$ cat src/rtl/control_sequencer.sv
// Microcoded control sequencer for a simple 8-bit style CPU: steps T0..T5
// and decodes the opcode into Moore register/bus control strobes.
module control_sequencer #(
  parameter int BUS_WIDTH    = 16,
  parameter int OPCODE_WIDTH = 4
) (
  input  logic                 clock,
  input  logic                 reset,
  input  logic                 run,
  input  logic [BUS_WIDTH-1:0] instruction,
  input  logic                 flag_carry,
  input  logic                 flag_zero,
  output logic                 pc_count,
  output logic                 pc_load,
  output logic                 pc_enable,
  output logic                 mar_load,
  output logic                 ram_load,
  output logic                 ram_enable,
  output logic                 ir_load,
  output logic                 ir_enable,
  output logic                 a_load,
  output logic                 a_enable,
  output logic                 b_load,
  output logic                 alu_enable,
  output logic                 alu_sub,
  output logic                 flags_load,
  output logic                 out_load,
  output logic [2:0]           step,
  output logic                 halted
);

  typedef enum logic [2:0] {T0, T1, T2, T3, T4, T5} step_e;

  localparam logic [OPCODE_WIDTH-1:0] OP_LDA = OPCODE_WIDTH'(4'h1);
  localparam logic [OPCODE_WIDTH-1:0] OP_ADD = OPCODE_WIDTH'(4'h2);
  localparam logic [OPCODE_WIDTH-1:0] OP_SUB = OPCODE_WIDTH'(4'h3);
  localparam logic [OPCODE_WIDTH-1:0] OP_STA = OPCODE_WIDTH'(4'h4);
  localparam logic [OPCODE_WIDTH-1:0] OP_LDI = OPCODE_WIDTH'(4'h5);
  localparam logic [OPCODE_WIDTH-1:0] OP_JMP = OPCODE_WIDTH'(4'h6);
  localparam logic [OPCODE_WIDTH-1:0] OP_JC  = OPCODE_WIDTH'(4'h7);
  localparam logic [OPCODE_WIDTH-1:0] OP_JZ  = OPCODE_WIDTH'(4'h8);
  localparam logic [OPCODE_WIDTH-1:0] OP_OUT = OPCODE_WIDTH'(4'hE);
  localparam logic [OPCODE_WIDTH-1:0] OP_HLT = OPCODE_WIDTH'(4'hF);

  step_e                   step_q, step_d, last_step;
  logic                    halted_q, halted_d;
  logic [OPCODE_WIDTH-1:0] opcode_q, opcode_d, opcode;
  logic                    active;
  logic                    unused_operand;

  assign unused_operand = ^instruction[BUS_WIDTH-OPCODE_WIDTH-1:0];

  // The IR is only valid after the T1 edge, so T2 decodes it live and later steps use the latched copy.
  always_comb begin
    opcode   = (step_q == T2) ? instruction[BUS_WIDTH-1 -: OPCODE_WIDTH] : opcode_q;
    opcode_d = (run && step_q == T2) ? opcode : opcode_q;

    case (opcode)
      OP_LDA, OP_STA: last_step = T3;
      OP_ADD, OP_SUB: last_step = T4;
      default:        last_step = T2;
    endcase

    step_d   = step_q;
    halted_d = halted_q;
    if (run && !halted_q) begin
      if (step_q == T2 && opcode == OP_HLT) begin
        halted_d = 1'b1;
        step_d   = T0;
      end else if (step_q >= last_step || step_q >= T5) begin
        step_d = T0;
      end else begin
        step_d = step_e'(step_q + 3'd1);
      end
    end
  end

  always_ff @(posedge clock or negedge reset) begin
    if (!reset) begin
      step_q   <= T0;
      halted_q <= 1'b0;
      opcode_q <= '0;
    end else begin
      step_q   <= step_d;
      halted_q <= halted_d;
      opcode_q <= opcode_d;
    end
  end

  // Reset is folded in combinationally so the strobes drop without waiting for a clock.
  assign active = run && reset && !halted_q;
  assign step   = step_q;
  assign halted = halted_q;

  always_comb begin
    pc_count   = 1'b0;
    pc_load    = 1'b0;
    pc_enable  = 1'b0;
    mar_load   = 1'b0;
    ram_load   = 1'b0;
    ram_enable = 1'b0;
    ir_load    = 1'b0;
    ir_enable  = 1'b0;
    a_load     = 1'b0;
    a_enable   = 1'b0;
    b_load     = 1'b0;
    alu_enable = 1'b0;
    alu_sub    = 1'b0;
    flags_load = 1'b0;
    out_load   = 1'b0;
    if (active) begin
      case (step_q)
        T0: begin
          pc_enable = 1'b1;
          mar_load  = 1'b1;
        end
        T1: begin
          ram_enable = 1'b1;
          ir_load    = 1'b1;
          pc_count   = 1'b1;
        end
        T2: begin
          case (opcode)
            OP_LDA, OP_ADD, OP_SUB, OP_STA: begin
              ir_enable = 1'b1;
              mar_load  = 1'b1;
            end
            OP_LDI: begin
              ir_enable = 1'b1;
              a_load    = 1'b1;
            end
            OP_JMP: begin
              ir_enable = 1'b1;
              pc_load   = 1'b1;
            end
            OP_JC: begin
              ir_enable = 1'b1;
              pc_load   = flag_carry;
            end
            OP_JZ: begin
              ir_enable = 1'b1;
              pc_load   = flag_zero;
            end
            OP_OUT: begin
              a_enable = 1'b1;
              out_load = 1'b1;
            end
            default: ;
          endcase
        end
        T3: begin
          case (opcode)
            OP_LDA: begin
              ram_enable = 1'b1;
              a_load     = 1'b1;
            end
            OP_ADD, OP_SUB: begin
              ram_enable = 1'b1;
              b_load     = 1'b1;
            end
            OP_STA: begin
              a_enable = 1'b1;
              ram_load = 1'b1;
            end
            default: ;
          endcase
        end
        T4: begin
          if (opcode == OP_ADD || opcode == OP_SUB) begin
            alu_enable = 1'b1;
            a_load     = 1'b1;
            flags_load = 1'b1;
            alu_sub    = (opcode == OP_SUB);
          end
        end
        default: ;
      endcase
    end
  end

endmodule

$ cat config.mk
export PLATFORM = ihp-sg13g2
export DESIGN_NAME = control_sequencer
export DESIGN_NICKNAME = d
export VERILOG_FILES = /design/src/rtl/control_sequencer.sv
export SDC_FILE = /design/constraint.sdc
export NUM_CORES = 1
export LEC_CHECK = 0
export BUFFER_PORTS_ARGS = -buffer_cell sg13g2_buf_1
export CORE_AREA = 22 22 85 88
export CTS_CLUSTER_SIZE = 4
export DETAILED_ROUTE_END_ITERATION = 8
export DIE_AREA = 0 0 107 110
export SYNTH_ARGS = -nofsm -noshare
export SYNTH_HDL_FRONTEND = slang
export SYNTH_SLANG_ARGS = --single-unit
export TNS_END_PERCENT = 1
$ cat constraint.sdc
create_clock -name clock -period 0.8 [get_ports clock]
set_input_delay 0.04 -clock clock [delete_from_list [all_inputs] [get_ports clock]]
set_output_delay 0.04 -clock clock [all_outputs]
set_load 0.05 [all_outputs]
$ cat ihp-sg13g2_excerpts/config.mk
# From ihp-sg13g2/config.mk (excerpt)
# A value set with ?= is a default, which the design's own settings replace.
export DONT_USE_CELLS += \
sg13g2_lgcp_1 \
sg13g2_sighold \
sg13g2_slgcp_1 \
sg13g2_dfrbp_2
export MIN_ROUTING_LAYER    ?= Metal2
export MAX_ROUTING_LAYER    ?= Metal5
$ cat ihp-sg13g2_excerpts/tech.lef
# From ihp-sg13g2/lef/sg13g2_tech.lef (excerpt)
LAYER Metal1
  TYPE ROUTING ;
  DIRECTION HORIZONTAL ;
  PITCH 0.42 ;
  WIDTH 0.16 ;
END Metal1
LAYER Metal2
  TYPE ROUTING ;
  DIRECTION VERTICAL ;
  PITCH 0.48 ;
  WIDTH 0.20 ;
END Metal2
LAYER Metal3
  TYPE ROUTING ;
  DIRECTION HORIZONTAL ;
  PITCH 0.42 ;
  WIDTH 0.20 ;
END Metal3
LAYER Metal4
  TYPE ROUTING ;
  DIRECTION VERTICAL ;
  PITCH 0.48 ;
  WIDTH 0.20 ;
END Metal4
LAYER Metal5
  TYPE ROUTING ;
  DIRECTION HORIZONTAL ;
  PITCH 0.42 ;
  WIDTH 0.20 ;
END Metal5
# From ihp-sg13g2/lef/sg13g2_stdcell.lef (excerpt)
SITE CoreSite
  CLASS CORE ;
  SIZE 0.48 BY 3.78 ;
END CoreSite
$ cat ihp-sg13g2_excerpts/setRC.tcl
# From ihp-sg13g2/setRC.tcl (excerpt)
# Resistance in kohm and capacitance in pF, per um of wire. Final timing uses extracted values instead.
set_layer_rc -layer Metal2 -resistance 2.53519E-03 -capacitance 1.69121E-04
set_layer_rc -layer Metal3 -resistance 1.54329E-03 -capacitance 1.82832E-04
set_layer_rc -layer Metal4 -resistance 6.31424E-04 -capacitance 1.66454E-04
set_layer_rc -layer Metal5 -resistance 6.84051E-04 -capacitance 8.57431E-05
set_wire_rc -signal -resistance 2.07259E-03 -capacitance 1.73072E-04
set_wire_rc -clock -resistance 2.48603E-03 -capacitance 1.44812E-04
$ cat ihp-sg13g2_excerpts/cells.lib
/* Parts of the Liberty data used for synthesis and timing (excerpt, values as in the source). It
   holds, for a selection of cell families, the type with the most total area after synthesis (run
   1). Some cells of the worst setup path after synthesis (run 1) are included. Delay tables are
   given for some arcs of that path, cut to the rows and columns near its slews and loads. Of an
   arc's conditions, only those that set its delay on the path are kept. The other tables are
   samples, cut to their first index points. Other cells, attributes and tables are omitted. */
/* ihp-sg13g2/lib/sg13g2_stdcell_typ_1p20V_25C.lib */
library (sg13g2_stdcell_typ_1p20V_25C) {
  delay_model : table_lookup;
  capacitive_load_unit (1,pf);
  leakage_power_unit : "1pW";
  time_unit : "1ns";
  voltage_unit : "1V";
  nom_temperature : 25;
  nom_voltage : 1.2;
  operating_conditions (sg13g2_stdcell_typ_1p20V_25C) {
    process : 1;
    temperature : 25;
    voltage : 1.2;
  }
  power_lut_template (POWER_7x7ds1) {
    variable_1 : input_transition_time;
    variable_2 : total_output_net_capacitance;
  }
  lu_table_template (TIMING_DELAY_7x7ds1) {
    variable_1 : input_net_transition;
    variable_2 : total_output_net_capacitance;
  }
  power_lut_template (passive_POWER_7x1ds1) {
    variable_1 : input_transition_time;
  }
  cell (sg13g2_a21o_1) {
    area : 12.7008;
    pin (X) {
      direction : "output";
      function : "((A1*A2)+B1)";
      timing () {
        related_pin : "B1";
        timing_sense : positive_unate;
        timing_type : combinational;
        when : "(A1 * !A2)";
        cell_rise (TIMING_DELAY_7x7ds1) {
          index_1 ("0.6408, 1.263, 2.5074");
          index_2 ("0.039, 0.0648");
          values ( \
            "0.306937, 0.377996", \
            "0.376173, 0.446838", \
            "0.470715, 0.5439" \
          );
        }
      }
    }
    pin (A1) {
      direction : "input";
      capacitance : 0.00271758;
    }
    pin (A2) {
      direction : "input";
      capacitance : 0.00280734;
    }
    pin (B1) {
      direction : "input";
      capacitance : 0.00263163;
    }
  }
  cell (sg13g2_buf_1) {
    area : 7.2576;
    pin (X) {
      direction : "output";
      function : "A";
      timing () {
        related_pin : "A";
        timing_sense : positive_unate;
        timing_type : combinational;
        cell_fall (TIMING_DELAY_7x7ds1) {
          index_1 ("0.0186, 0.0966");
          index_2 ("0.001, 0.0234, 0.039");
          values ( \
            "0.0526983, 0.107891, 0.142774", \
            "0.0854813, 0.142136, 0.177085" \
          );
        }
      }
    }
    pin (A) {
      direction : "input";
      capacitance : 0.00226339;
    }
  }
  cell (sg13g2_dfrbpq_1) {
    area : 48.9888;
    cell_leakage_power : 510.516;
    pin (Q) {
      direction : "output";
      function : "IQ";
      timing () {
        related_pin : "CLK";
        timing_sense : non_unate;
        timing_type : rising_edge;
        cell_fall (TIMING_DELAY_7x7ds1) {
          index_1 ("0.0186, 0.0966, 0.174");
          index_2 ("0.039, 0.0648");
          values ( \
            "0.243731, 0.300859", \
            "0.281603, 0.338701", \
            "0.306819, 0.363899" \
          );
        }
      }
    }
    pin (CLK) {
      direction : "input";
      capacitance : 0.00276968;
      internal_power () {
        rise_power (passive_POWER_7x1ds1) {
          index_1 ("0.0186, 0.0966");
          values ( \
            "0.0110468, 0.0106605" \
          );
        }
      }
    }
    pin (D) {
      direction : "input";
      capacitance : 0.00141962;
    }
    pin (RESET_B) {
      direction : "input";
      capacitance : 0.00508666;
    }
    ff (IQ,IQN) {
      clear : "RESET_B'";
      clocked_on : "CLK";
      next_state : "D";
    }
  }
  cell (sg13g2_mux2_1) {
    area : 18.144;
    cell_leakage_power : 246.339;
    pin (X) {
      direction : "output";
      function : "(!S*A0)+(S*A1)";
    }
    pin (A0) {
      direction : "input";
      capacitance : 0.00278055;
    }
    pin (A1) {
      direction : "input";
      capacitance : 0.00288461;
    }
    pin (S) {
      direction : "input";
      capacitance : 0.00505031;
    }
  }
  cell (sg13g2_nand3b_1) {
    area : 12.7008;
    cell_leakage_power : 134.524;
    pin (Y) {
      direction : "output";
      function : "!(!A_N*B*C)";
      timing () {
        related_pin : "A_N";
        timing_sense : positive_unate;
        timing_type : combinational;
        cell_fall (TIMING_DELAY_7x7ds1) {
          index_1 ("0.174, 0.3294");
          index_2 ("0.001, 0.0234, 0.039");
          values ( \
            "0.127132, 0.265134, 0.35891", \
            "0.155041, 0.292877, 0.386609" \
          );
        }
      }
    }
    pin (A_N) {
      direction : "input";
      capacitance : 0.00222256;
    }
    pin (B) {
      direction : "input";
      capacitance : 0.00297309;
    }
    pin (C) {
      direction : "input";
      capacitance : 0.00298984;
    }
  }
  cell (sg13g2_nor3_1) {
    area : 9.072;
    cell_leakage_power : 95.0841;
    pin (Y) {
      direction : "output";
      function : "!(A+B+C)";
      timing () {
        related_pin : "B";
        timing_sense : negative_unate;
        timing_type : combinational;
        cell_rise (TIMING_DELAY_7x7ds1) {
          index_1 ("0.0186, 0.0966");
          index_2 ("0.0234, 0.039, 0.0648");
          values ( \
            "0.270165, 0.406929, 0.632144", \
            "0.298894, 0.436026, 0.66196" \
          );
        }
      }
      internal_power () {
        related_pin : "C";
        rise_power (POWER_7x7ds1) {
          index_1 ("0.0186, 0.0966");
          index_2 ("0.001, 0.0234, 0.039");
          values ( \
            "0.00333837, 0.00370559, 0.00369836", \
            "0.00318666, 0.00346449, 0.00348144" \
          );
        }
      }
    }
    pin (A) {
      direction : "input";
      capacitance : 0.00301098;
    }
    pin (B) {
      direction : "input";
      capacitance : 0.00302226;
    }
    pin (C) {
      direction : "input";
      capacitance : 0.00289876;
    }
  }
}
# Yosys cells after proc, flatten, opt, wreduce, memory -nomap -nowiden
# Index checks and enable logic that the tools add are counted.
[classes]
n_addsub = 1
order_cmp = 2
n_eq_ne = 14
n_mux = 41
reduce_logical = 15
[ops]
columns = ["operator", "n"]
rows = [
  ["$mux W1", 32],
  ["$eq A4 B3 Y1 const B", 4],
  ["$eq A4 B4 Y1 const B", 3],
  ["$eq A4 B2 Y1 const B", 2],
  ["$reduce_or A8 Y1", 1],
  ["$eq A3 B2 Y1 const B", 2],
  ["$mux W3", 2],
  ["$pmux W1 S2", 3],
  ["$pmux W1 S3", 2],
  ["$pmux W3 S2", 1],
  ["$logic_and A1 B1 Y1", 5],
  ["$eq A4 B1 Y1 const B", 1],
  ["$mux W4", 1],
  ["$reduce_or A2 Y1", 2],
  ["$reduce_or A4 Y1", 1],
  ["$add A3 B1 Y3 const B", 1],
  ["$eq A3 B1 Y1 const B", 1],
  ["$eq A3 B3 Y1 const B", 1],
  ["$ge A3 B3 Y1", 1],
  ["$ge A3 B3 Y1 const B", 1],
  ["$logic_not A3 Y1", 1],
  ["$reduce_or A3 Y1", 1],
  ["$logic_or A1 B1 Y1", 2],
  ["$reduce_and A2 Y1", 1],
  ["$logic_not A1 Y1", 1],
]
[totals]
reg_bits = 8
input_bits = 21
output_inout_bits = 19
elab_cells = 76

# Longest topological paths before layout
# Gate-level depths: netlist (run 1).
[depth]
ltp_word = 9
mapped_depth = 5
ltp_nobuf = 4

# Least setup slack after synthesis (run 1)
# Ideal clock, no wire load.
[synth_timing]
path_kind = "reg2out"
startpoint = "register halted_q (netlist: halted)"
endpoint = "output a_load"
arrival_ns = 1.450
t_required_ns = 0.760
slack_ns = -0.690
path_stages_with_launch = 5
n_path_buf = 1
path_cell_list = "dfrbpq_1 > nand3b_1 > buf_1 > nor3_1 > a21o_1"
[synth_between]
elab_chain_cells = 3
[synth_lines]
columns = ["element", "line_no", "source"]
rows = [
  ["from (decl)", "46", "logic halted_q, halted_d;"],
  ["from (signal assigned)", "85", "halted_q <= halted_d;"],
  ["$logic_not A1 Y1", "91", "assign active = run && reset && !halted_q;"],
  ["$logic_and A1 B1 Y1", "91", ""],
  ["$mux W1", "111", "if (active) begin"],
  ["to (decl)", "21", "output logic a_load,"],
]
# No other way between the ends.

# Worst setup path after layout (run 1)
[layout_timing]
startpoint = "register step_q[0] (netlist: step[0])"
endpoint = "register step_q[1] (netlist: step[1])"
[layout_between]
elab_chain_cells = 9
elab_cells_between_ends = 17
cone_classes = "add/sub (1); order compare (2); eq/ne (6); mux (4); reduce/logical (4)"
[layout_lines]
columns = ["element", "line_no", "source"]
rows = [
  ["from (decl)", "45", "step_e step_q, step_d, last_step;"],
  ["from (signal assigned)", "84", "step_q <= step_d;"],
  ["$eq A3 B2 Y1", "55, 67", ""],
  ["$mux W4", "55", "opcode = (step_q == T2) ? instruction[BUS_WIDTH-1 -: OPCODE_WIDTH] : opcode_q;"],
  ["$eq A4 B2 Y1 (tied with other cells)", "58", "case (opcode)"],
  ["$reduce_or A2 Y1 (on tied branches)", "-", ""],
  ["$pmux W3 S2", "58", ""],
  ["$ge A3 B3 Y1", "70", "end else if (step_q >= last_step || step_q >= T5) begin"],
  ["$logic_or A1 B1 Y1", "70", ""],
  ["$mux W3", "70", ""],
  ["$mux W3 *", "67", "if (step_q == T2 && opcode == OP_HLT) begin"],
]
# Mark *: on every way between the ends. The rest lies on a longest branch, timed or not.
# A chain may end at the register's enable or synchronous reset.

# The excerpt's cells in the synthesized netlist (run 1)
[synth_cell_usage]
columns = ["cell", "n", "total_area_um2"]
rows = [
  ["dfrbpq_1", 8, 391.9],
  ["nor3_1", 7, 63.5],
  ["mux2_1", 3, 54.4],
  ["nand3b_1", 4, 50.8],
  ["a21o_1", 3, 38.1],
  ["buf_1", 4, 29.0],
  ["other types (21)", 56, 528.0],
  ["all cells", 85, 1155.8],
]

# Worst setup path after synthesis (run 1), arc by arc
# Ideal clock, no wire load.
[synth_path_start]
path_kind = "reg2out"
launch_clk_at_ns = 0.0000
[synth_arcs]
columns = ["cell", "arc", "edges", "input_slew_ns", "output_load_pF", "cell_delay_ns"]
rows = [
  ["dfrbpq_1", "CLK -> Q", "rise -> fall", 0.0000, 0.0627, 0.2873],
  ["nand3b_1", "A_N -> Y", "fall -> fall", 0.1959, 0.0022, 0.1387],
  ["buf_1", "A -> X", "fall -> fall", 0.0501, 0.0202, 0.1137],
  ["nor3_1", "B -> Y", "fall -> rise", 0.0708, 0.0550, 0.5663],
  ["a21o_1", "B1 -> X", "rise -> rise", 0.7042, 0.0500, 0.3443],
]
[synth_path_end]
arrival_ns = 1.4502
t_required_ns = 0.7600
slack_ns = -0.6902

==> results of run 1 <==
-- final timing paths --
path / startpoint / end / slack, ns / cells after the start
max in group asynchronous: reset / opcode_q[1] / 0.39 / 3
max reg2reg: step[0] / step[1] / -0.25 / 10
min: instruction[13] / halted / 0.13 / 3
min in group asynchronous: reset / halted / 0.18 / 2
min reg2reg: opcode_q[3] / opcode_q[3] / 0.37 / 3
max: step[0] / step[1] / -0.25 / 10
-- flip-flops by register name (all words and copies together), names as in the netlist --
name and cells:
halted 1, step 3, opcode_q 4
-- layout make-up --
cell class / instances / area (um2)
inverters: 5 / 27.2
fillers: 226 / 1920
repair buffers: 82 / 878
clock buffers: 4 / 34.5
multi-input cells: 66 / 778
flip-flops and latches: 8 / 401
-- stage by stage --
step                cell area, um2  setup WS, ns
floorplan                     1180        -0.420
global placement              1890       -0.0725
global route                  2120        -0.319
detailed placement            1890       -0.0746
CTS                           2080        -0.234
finish                        2120        -0.251
-- kinds of logic after synthesis --
logic type / after synthesis / synth area share (%)
XOR/XNOR: 1 / 1.26
AND/OR/NAND/NOR: 49 / 41.1
multiplexers: 3 / 4.71
flip-flops: 8 / 33.9
buffers and inverters: 11 / 6.91
AO/OA/AOI/OAI: 13 / 12.1
-- synthesized netlist by cell type --
cell type	number	area share, %
mux2_1	3	4.7
buf_2	1	0.78
nand3_1	4	3.1
nor2_1	7	4.4
and2_1	3	2.4
xnor2_1	1	1.3
a21oi_1	4	3.1
buf_1	4	2.5
nor3_2	1	1.4
inv_1	5	2.4
buf_4	1	1.3
and4_1	1	1.3
nor3_1	7	5.5
a221oi_1	2	2.5
or4_1	1	1.3
nand2b_1	4	3.1
nor4_1	2	1.9
o21ai_1	4	3.1
nand4_1	4	3.8
nor2b_2	1	1.1
nand3b_1	4	4.4
dfrbpq_1	8	34
or2_1	3	2.4
nor2b_1	3	2.4
a21o_1	3	3.3
nor2_2	1	0.94
nand2_1	3	1.9
-- worst max-delay path, stage by stage, from the launching register on --
cell and delay, ns:
dfrbpq_2 0.22, buf_1 0.10, nand2b_1 0.09, buf_1 0.09, buf_1 0.06, buf_1 0.07
buf_1 0.06, buf_1 0.07, nor3_2 0.08, a21oi_2 0.05, nand2b_1 0.05
-- metal layers --
metal / GRT usage [%] / vias up
Metal5: 0 / -
Metal4: 0 / 0
Metal3: 6.37 / 19
Metal2: 11.5 / 390
Metal1: - / 467
-- placed cells by master (no fill, tap or decap), types with 3 or more instances in the layout --
cell type	count
nand3b_1	4
a21oi_2	3
nand3_1	4
dfrbpq_2	5
buf_2	12
o21ai_1	4
dfrbpq_1	3
nor3_2	6
nand4_1	4
a21o_1	3
buf_4	3
nor2_1	4
buf_1	56
mux2_1	3
nand2b_1	4
nor2_2	4
buf_8	15
inv_1	5
nor2b_1	3
and2_1	3
-- where the power goes --
part           switching [uW]  total [uW]  internal [uW]
registers                47.5         656            609
logic                     171         319            149
clock network            84.6         173           88.0
total                     303        1150            846
-- timing repair --
action,CTS,global route
pin swaps,14,6
hold endpoints to repair,0,0
setup buffers,14,0
gates resized for setup,13,8
setup endpoints to repair,23,25
hold buffers,0,0
==> key figures, run 1 <==
Floorplan
  – I/O pin cnt: 40
  – Core area: roughly 4000 um2
  – Cell Rows: 17
  – Chip width: 107 um
  – Initial Util: between 20% and 30%
  – Num tapcells: 0
  – Die Footprint: approximately 12000 um2
  – Die Span Y: between 100 and 150 um

Timing
  – Clock Skew: roughly 0.0028 ns
  – Worst Slack Setup Final: -0.251 ns
  – Max-fanout violation count: 0
  – Tmin final: 1.05 ns
  – Final setup fails: 22
  – Relative max-transition margin: 91.1%
  – Tcrit/Tclk final: 131%
  – Fin Hold WS: 0.127 ns
  – Unrepaired setup endpoints after global routing: true
  – Max Clk Rate: 0.951 GHz
  – Tightest Pin Transition: 0.222 ns
  – Setup_tns: -3.75 ns
  – Final hold vios: 0
  – Max Slew Vio Count: 0

Clock network
  – Clock sinks: 8
  – CTS tree: built
  – Clock buffer count from CTS: 3
  – Root Buffer: buf_2
  – Clock Latency Late Sink: ~0.15 ns
  – Reg clk slew, reported paths: ~0.05 ns
  – Clock Path Buffers: 2
  – H-tree levels: 1

Detailed routing
  – WL Metal4: roughly 94 um
  – Routed wire length: approximately 3700 um
  – DR WL/cell: about 22 um
  – Top layer reached by signal wires: Metal4
  – Post-route DRC: 0
  – Metal3 WL post-DR: between 1000 and 1500 um
  – Metal2 Wirelength: 2090 um
  – DRT Pass-1 Iters: 4
  – DRT iter0 DRCs: between 80 and 90
  – Remaining antenna violation count after routing: 0
  – DR vias: a little under 900
  – Via density: ~5.3

Final layout
  – Non-Filler Instances: approximately 170
  – Antenna diodes: 0
  – Layout net count: between 150 and 200
  – Share of layout cells above drive strength 1: 32.7%
  – Util after Layout: a little over half
  – Layout area overhead: 83.4%

Power
  – Static leakage: 0.139 uW
  – Pwr dens: roughly 540 nW/um2
  – Design Power: ~1100 uW
  – Worst vdd ir: between 4000 and 5000 uV

GRT
  – Vias in the first global route: about 890
  – Grt total ovfl: 0
  – Largest net degree at the start of global routing: 8
  – Initial antenna violation count: 0
  – GRT Total Usage: 4.32%
  – First-pass GRT wire length: ~5600 um

Outcome
  – Status: finished with violations
  – Failing checks: setup timing

Place
  – Final GP Congestion: 0.508
  – DPL Wire Length: roughly 3000 um
  – Placed insts: 147
  – PortBufs: 27

Run
  – Maxcap violations: 0

Worst setup path
  – Worst Path Required: 0.84 ns
  – Startpoint types: flop
  – Arrival time at the worst endpoint: about 1.1 ns
  – Crit path max fanout: 6
  – Setup crit end kind: flop
  – Critical path class: reg2reg

Logic synthesis
  – Synth Register Bits: 8
  – Unique masters post-synth: 27
  – Seq/Total Area, Yosys: between 30% and 40%
  – Post-Synthesis Cells: 85
  – Syn nets: 106
  – Syn_area_per_cell: ~14 um2
  – Mapped cell area: around 1200 um2
  – Syn. warnings: 1

Hold path
  – Class of the worst hold path: in2reg
(Power assumes the default switching activity.)
==> inputs of run 2 (changes only) <==
Settings changed: TNS_END_PERCENT 1 to 100.
==> run 2 against run 1 <==
The flow still finishes with violations (setup timing). Via count rose by 5.6%. Register-to-register slack improved by 0.12 ns. Maximum frequency fell by 3.3%. Critical endpoint is now a_load.
==> key figures, run 2 (synthesis results as in run 1) <==
Worst setup path
  – R2r setup slk: -0.13 ns
  – Worst Path Required: between 0.7 and 0.8 ns
  – FF-to-FF Start: step[2]
  – Slowest cell on the critical path: dfrbpq_2
  – Reg2reg end: step[1]
  – Crit path max fanout: 4
  – Critical Path Source: step[0]
  – Arrival time at the worst endpoint: 1.05 ns
  – Cell Chain, Critical Path: buf_1, nand3b_1, or4_1, o21ai_1, a21o_1, buf_8
  – Critical Path Max Stage Delay: 0.22 ns
  – Setup crit end kind: output pin
  – Critical Path End: a_load
  – Startpoint types: flop
  – Worst r2r path cells: 7
  – Critical path class: reg2out

Detailed routing
  – DRT Pass-1 Iters: 4
  – Remaining antenna violation count after routing: 0
  – DR vias: 925
  – Via density: approximately 5.4
  – Post-route DRC: 0
  – DR WL/cell: 22.9 um
  – DRT iter0 DRCs: roughly 40
  – Routed wire length: roughly 3900 um

Clock network
  – H-tree levels: 1
  – Root Buffer: buf_2
  – CTS Hold Buffers Added: 0
  – Clock sinks: 8
  – CTS tree: built
  – Clock Latency Late Sink: approximately 0.16 ns
  – Clock buffer count from CTS: 3
  – Reg clk slew, reported paths: around 0.050 ns
  – Clock Path Buffers: 2

GRT
  – GRT Total Usage: ~4.7%
  – Grt total ovfl: 0
  – Top Usage Layer GRT: Metal2
  – First-pass GRT wire length: about 6000 um
  – GR Metal3 Demand/Resource: 7.42%
  – Initial antenna violation count: 0
  – Largest net degree at the start of global routing: 9
  – Vias in the first global route: 915
  – Metal2 Use GR: approximately an eighth
  – GRT Metal4 Usage: 0%

Timing
  – Max Slew Vio Count: 0
  – Tightest Pin Transition: ~0.25 ns
  – Max-fanout violation count: 0
  – Final setup fails: 23
  – Unrepaired setup endpoints after global routing: true
  – Relative max-transition margin: 90.2%
  – Setup_tns: -4.03 ns
  – Clock Skew: about 0.0042 ns
  – Tmin final: about 1.1 ns
  – Worst Slack Setup Final: -0.287 ns
  – Final hold vios: 0
  – Max Clk Rate: 0.920 GHz
  – Tcrit/Tclk final: 136%

Floorplan
  – Cell Rows: 17
  – Die Span Y: about 110 um
  – Num tapcells: 0
  – Initial Util: between 20% and 30%
  – Chip width: between 100 and 150 um
  – I/O pin cnt: 40
  – Die Footprint: ~12000 um2
  – Core area: between 4000 and 5000 um2

Final layout
  – Most common cell after layout, fill and taps aside: buf_1
  – Antenna diodes: 0
  – Share of layout cells above drive strength 1: 38.8%
  – Largest register FFs: 4
  – Layout net count: 193
  – Cell area after layout: about 2200 um2
  – Util after Layout: 55.3%
  – Layout area overhead: 93.4%
  – Biggest register: opcode_q
  – Most frequent cells in the layout: buf_1 (53), buf_8 (18), buf_2 (17)

Power
  – Worst vdd ir: around 6300 uV
  – Pwr dens: between 500 and 600 nW/um2
  – Design Power: around 1200 uW
  – Static leakage: ~0.13 uW

Hold path
  – HP Start: instruction[15]
  – Class of the worst hold path: in2reg

Place
  – DPL Wire Length: 2960 um
  – Final GP Congestion: around 0.53
  – PortBufs: 27
  – DP Worst Slack: -0.174 ns
  – Placed instance area: roughly 1900 um2

Outcome
  – Failing checks: setup timing
  – Status: finished with violations

Run
  – Maxcap violations: 0
==> run 2: cell types whose count changed in the layout (fill, tap and decap cells not counted) <==
cell,change
and2_1,-2
and2_2,+2
and4_1,-1
and4_2,+1
buf_1,-3
buf_2,+5
buf_8,+3
dfrbpq_1,+1
dfrbpq_2,-1
inv_1,-1
inv_8,+1
nand2b_1,-1
nand2b_2,+1
==> run 2: how the worst min path moves through the flow <==
stage                     cells past startpoint  slack [ns]           to
final                                         3        0.14  opcode_q[3]
after global routing                          3        0.15  opcode_q[3]
after detailed placement                      3        0.31  opcode_q[3]
after global placement                        3        0.29  opcode_q[3]
after floorplan                               0        0.14  opcode_q[0]
after CTS                                     3        0.14  opcode_q[3]
==> run 2: worst max-delay path: cells and delay by family, from the launching register on <==
family                 cells  cell delay, ns
buffers and inverters      2            0.17
and+or+nand+nor            2            0.32
AOI/OAI and AO/OA          2            0.19
DFF                        1            0.22
==> run 2: layout make-up <==
cell class | count | area [um2]
inverters | 5 | 39.9
clock buffers | 3 | 27.2
multi-input cells | 66 | 789
repair buffers | 88 | 980
flip-flops and latches | 8 | 399
fillers | 236 | 1810
==> run 2: per-stage QoR <==
step	std cells	hold slack (ns)
global route	170	0.148
detailed placement	147	0.312
CTS	165	0.139
global placement	147	0.294
finish	170	0.141
floorplan	85	0.137
==> run 2: report_power, final <==
| group | internal [uW] | switching (uW) |
|---|---|---|
| Combinational | 179 | 186 |
| Sequential | 606 | 42.5 |
| Clock | 74.4 | 93.3 |
| Total | 859 | 321 |
==> run 2: routing by layer <==
metal / wire length, um / share of wire, %
Metal3: 1760 / 45
Metal2: 2040 / 52
Metal4: 101 / 2.6
Metal5: 0 / 0
==> run 2: what timing repair did <==
item,4_1_cts,5_1_grt
endpoints found under the setup margin,24,25
setup buffers,17,5
endpoints found under the hold margin,0,0
pin swaps,14,12
resized for setup,10,18
==> inputs of run 3 (changes only) <==
Settings changed: CELL_PAD_IN_SITES_DETAIL_PLACEMENT from default to 1, CELL_PAD_IN_SITES_GLOBAL_PLACEMENT from default to 1, CORE_AREA 22 22 85 88 to default, CORE_MARGIN from default to 22, CORE_UTILIZATION from default to 29, DIE_AREA 0 0 107 110 to default, PLACE_DENSITY_LB_ADDON from default to 0.1.
==> run 3 against run 2 <==
The flow still finishes with violations (setup timing). Sequential power rose by 2%. Register-to-register slack got worse by 0.17 ns. Sequential share of layout area fell by 0.75 points. Via count rose by 8.3%. Maximum frequency fell by 5.9%. Clock skew rose by 0.0025 ns. Wire length rose by 19%. Design area rose by 4.9%. Clock-buffer cell count rose by 1. First-iteration DRC count fell by 7.3%. Combinational power rose by 11%. Highest routed layer unchanged.
==> key figures, run 3 (synthesis results as in run 1) <==
Timing
  – Max-fanout violation count: 0
  – Final hold vios: 0
  – Tcrit/Tclk final: 144%
  – Final setup fails: 23
  – Tmin final: around 1.2 ns
  – Worst Slack Setup Final: -0.356 ns
  – Max Slew Vio Count: 0
  – Clock Skew: about 0.0068 ns
  – Fin Hold WS: around 0.15 ns
  – Unrepaired setup endpoints after global routing: true
  – Tightest Pin Transition: just under 0.2 ns
  – Max Clk Rate: 0.865 GHz
  – Relative max-transition margin: between 90% and 100%

Detailed routing
  – Remaining antenna violation count after routing: 0
  – Metal2 Wirelength: between 2000 and 3000 um
  – Routed wire length: between 4000 and 5000 um
  – DR vias: approximately 1000
  – Post-route DRC: 0
  – DRT iter0 DRCs: 38
  – Via density: around 5.6
  – Metal3 WL post-DR: roughly 1800 um
  – WL Metal4: 146 um
  – DR WL/cell: 26.0 um
  – DRT Pass-1 Iters: 4

Floorplan
  – I/O pin cnt: 40
  – Die Span Y: 107 um
  – Num tapcells: 0
  – Cell Rows: 16
  – Initial Util: between 30% and 40%
  – Core area: approximately 3800 um2
  – Die Footprint: roughly 11000 um2
  – Chip width: 107 um

Power
  – Pwr dens: 533 nW/um2
  – Worst vdd ir: 4620 uV
  – Design Power: 1250 uW
  – Static leakage: roughly 0.092 uW

Final layout
  – Most frequent cells in the layout: buf_1 (56), buf_8 (21), buf_2 (20)
  – Cell area after layout: about 2300 um2
  – Area of the multi-input gates: a little under 800 um2
  – Non-Filler Instances: around 180
  – Filler cells: about 280
  – Most common cell after layout, fill and taps aside: buf_1
  – Share of layout cells above drive strength 1: roughly 41%
  – Util after Layout: 61.6%
  – Largest register FFs: 4
  – Layout net count: 201
  – Layout area overhead: 103%
  – Antenna diodes: 0
  – Storage cell area: between 400 and 500 um2
  – Biggest register: opcode_q

GRT
  – First-pass GRT wire length: between 7000 and 8000 um
  – Initial antenna violation count: 0
  – Vias in the first global route: around 1000
  – GRT Total Usage: between 5 and 6%
  – Largest net degree at the start of global routing: 8
  – Grt total ovfl: 0

Worst setup path
  – Arrival time at the worst endpoint: between 1 and 1.5 ns
  – Crit path max fanout: 4
  – Worst Path Required: between 0.7 and 0.8 ns
  – Cell Chain, Critical Path: buf_8, nand3b_1, or4_1, o21ai_1, a21o_1, buf_8
  – Slowest cell on the critical path: or4_1
  – CP most frequent cell: buf_8
  – Critical path class: reg2out
  – Largest delay share family, worst path: simple AND/OR/NAND/NOR gates
  – Critical Path Max Stage Delay: between 0.2 and 0.25 ns
  – Startpoint types: flop
  – Crit path buffers/inverters: 2
  – Setup crit end kind: output pin

Clock network
  – H-tree levels: 1
  – Clock Latency Late Sink: between 0.15 and 0.2 ns
  – Root Buffer: buf_2
  – Clock buffer count from CTS: 3
  – Clock Path Buffers: 2
  – Reg clk slew, reported paths: about 0.060 ns
  – Clock sinks: 8
  – CTS Hold Buffers Added: 0
  – CTS tree: built

Hold path
  – Class of the worst hold path: in2reg

Place
  – DPL Wire Length: between 3000 and 4000 um
  – Placed insts: 150
  – Placed instance area: about 1900 um2
  – PortBufs: 27
  – Final GP Congestion: between 0.4 and 0.5

Outcome
  – Status: finished with violations
  – Failing checks: setup timing

Run
  – Maxcap violations: 0
==> run 3: through the flow <==
step | setup TNS (ns) | setup slack, ns
5_1_grt | -7.44 | -0.398
6_report | -6.05 | -0.356
3_3_place_gp | -0.739 | -0.0612
4_1_cts | -4.16 | -0.269
2_1_floorplan | -2.77 | -0.414
3_5_place_dp | -1.31 | -0.109
==> run 3: cell type report <==
cell class,count,share of cell area [%]
inverter,5,1.47
timing repair buffer,96,46.6
multi-input combinational,66,33.4
sequential,8,17.1
clock buffer,4,1.47
==> run 3: metal layers <==
| metal | track usage, % | vias to the layer above | share of wire (%) |
|---|---|---|---|
| Metal2 | 17.0 | 479 | 59 |
| Metal1 | - | 496 | - |
| Metal3 | 7.77 | 27 | 38 |
| Metal5 | 0 | - | 0 |
| Metal4 | 0.221 | 0 | 3.1 |
==> run 3: timing repair <==
| item | in CTS | in global routing |
|---|---|---|
| gates resized for setup | 20 | 19 |
| setup buffers | 23 | 10 |
| endpoints found under the setup margin | 24 | 27 |
| pin swaps | 17 | 12 |
==> run 3: worst paths after layout <==
path,startpoint,to,slack [ns],cells after the start
worst max-delay path,step[0],a_load,-0.36,6
worst min-delay path,instruction[15],opcode_q[3],0.15,3
worst max register to register,step[0],step[1],-0.30,10
worst min register to register,opcode_q[3],opcode_q[3],0.37,3
max in group asynchronous,reset,opcode_q[2],0.49,2
min in group asynchronous,reset,step[2],0.25,2
==> run 3: tightest hold or removal path, delay by kind of cell <==
family	cells	cell delay, ns
buffers and inverters	2	0.15
AO/OA/AOI/OAI	1	0.08
==> run 3: where the power goes <==
| group | total (uW) | internal (uW) | switching, uW |
|---|---|---|---|
| clock network | 183 | 88.3 | 94.5 |
| registers | 660 | 608 | 51.3 |
| logic | 406 | 199 | 208 |
| total | 1250 | 896 | 353 |
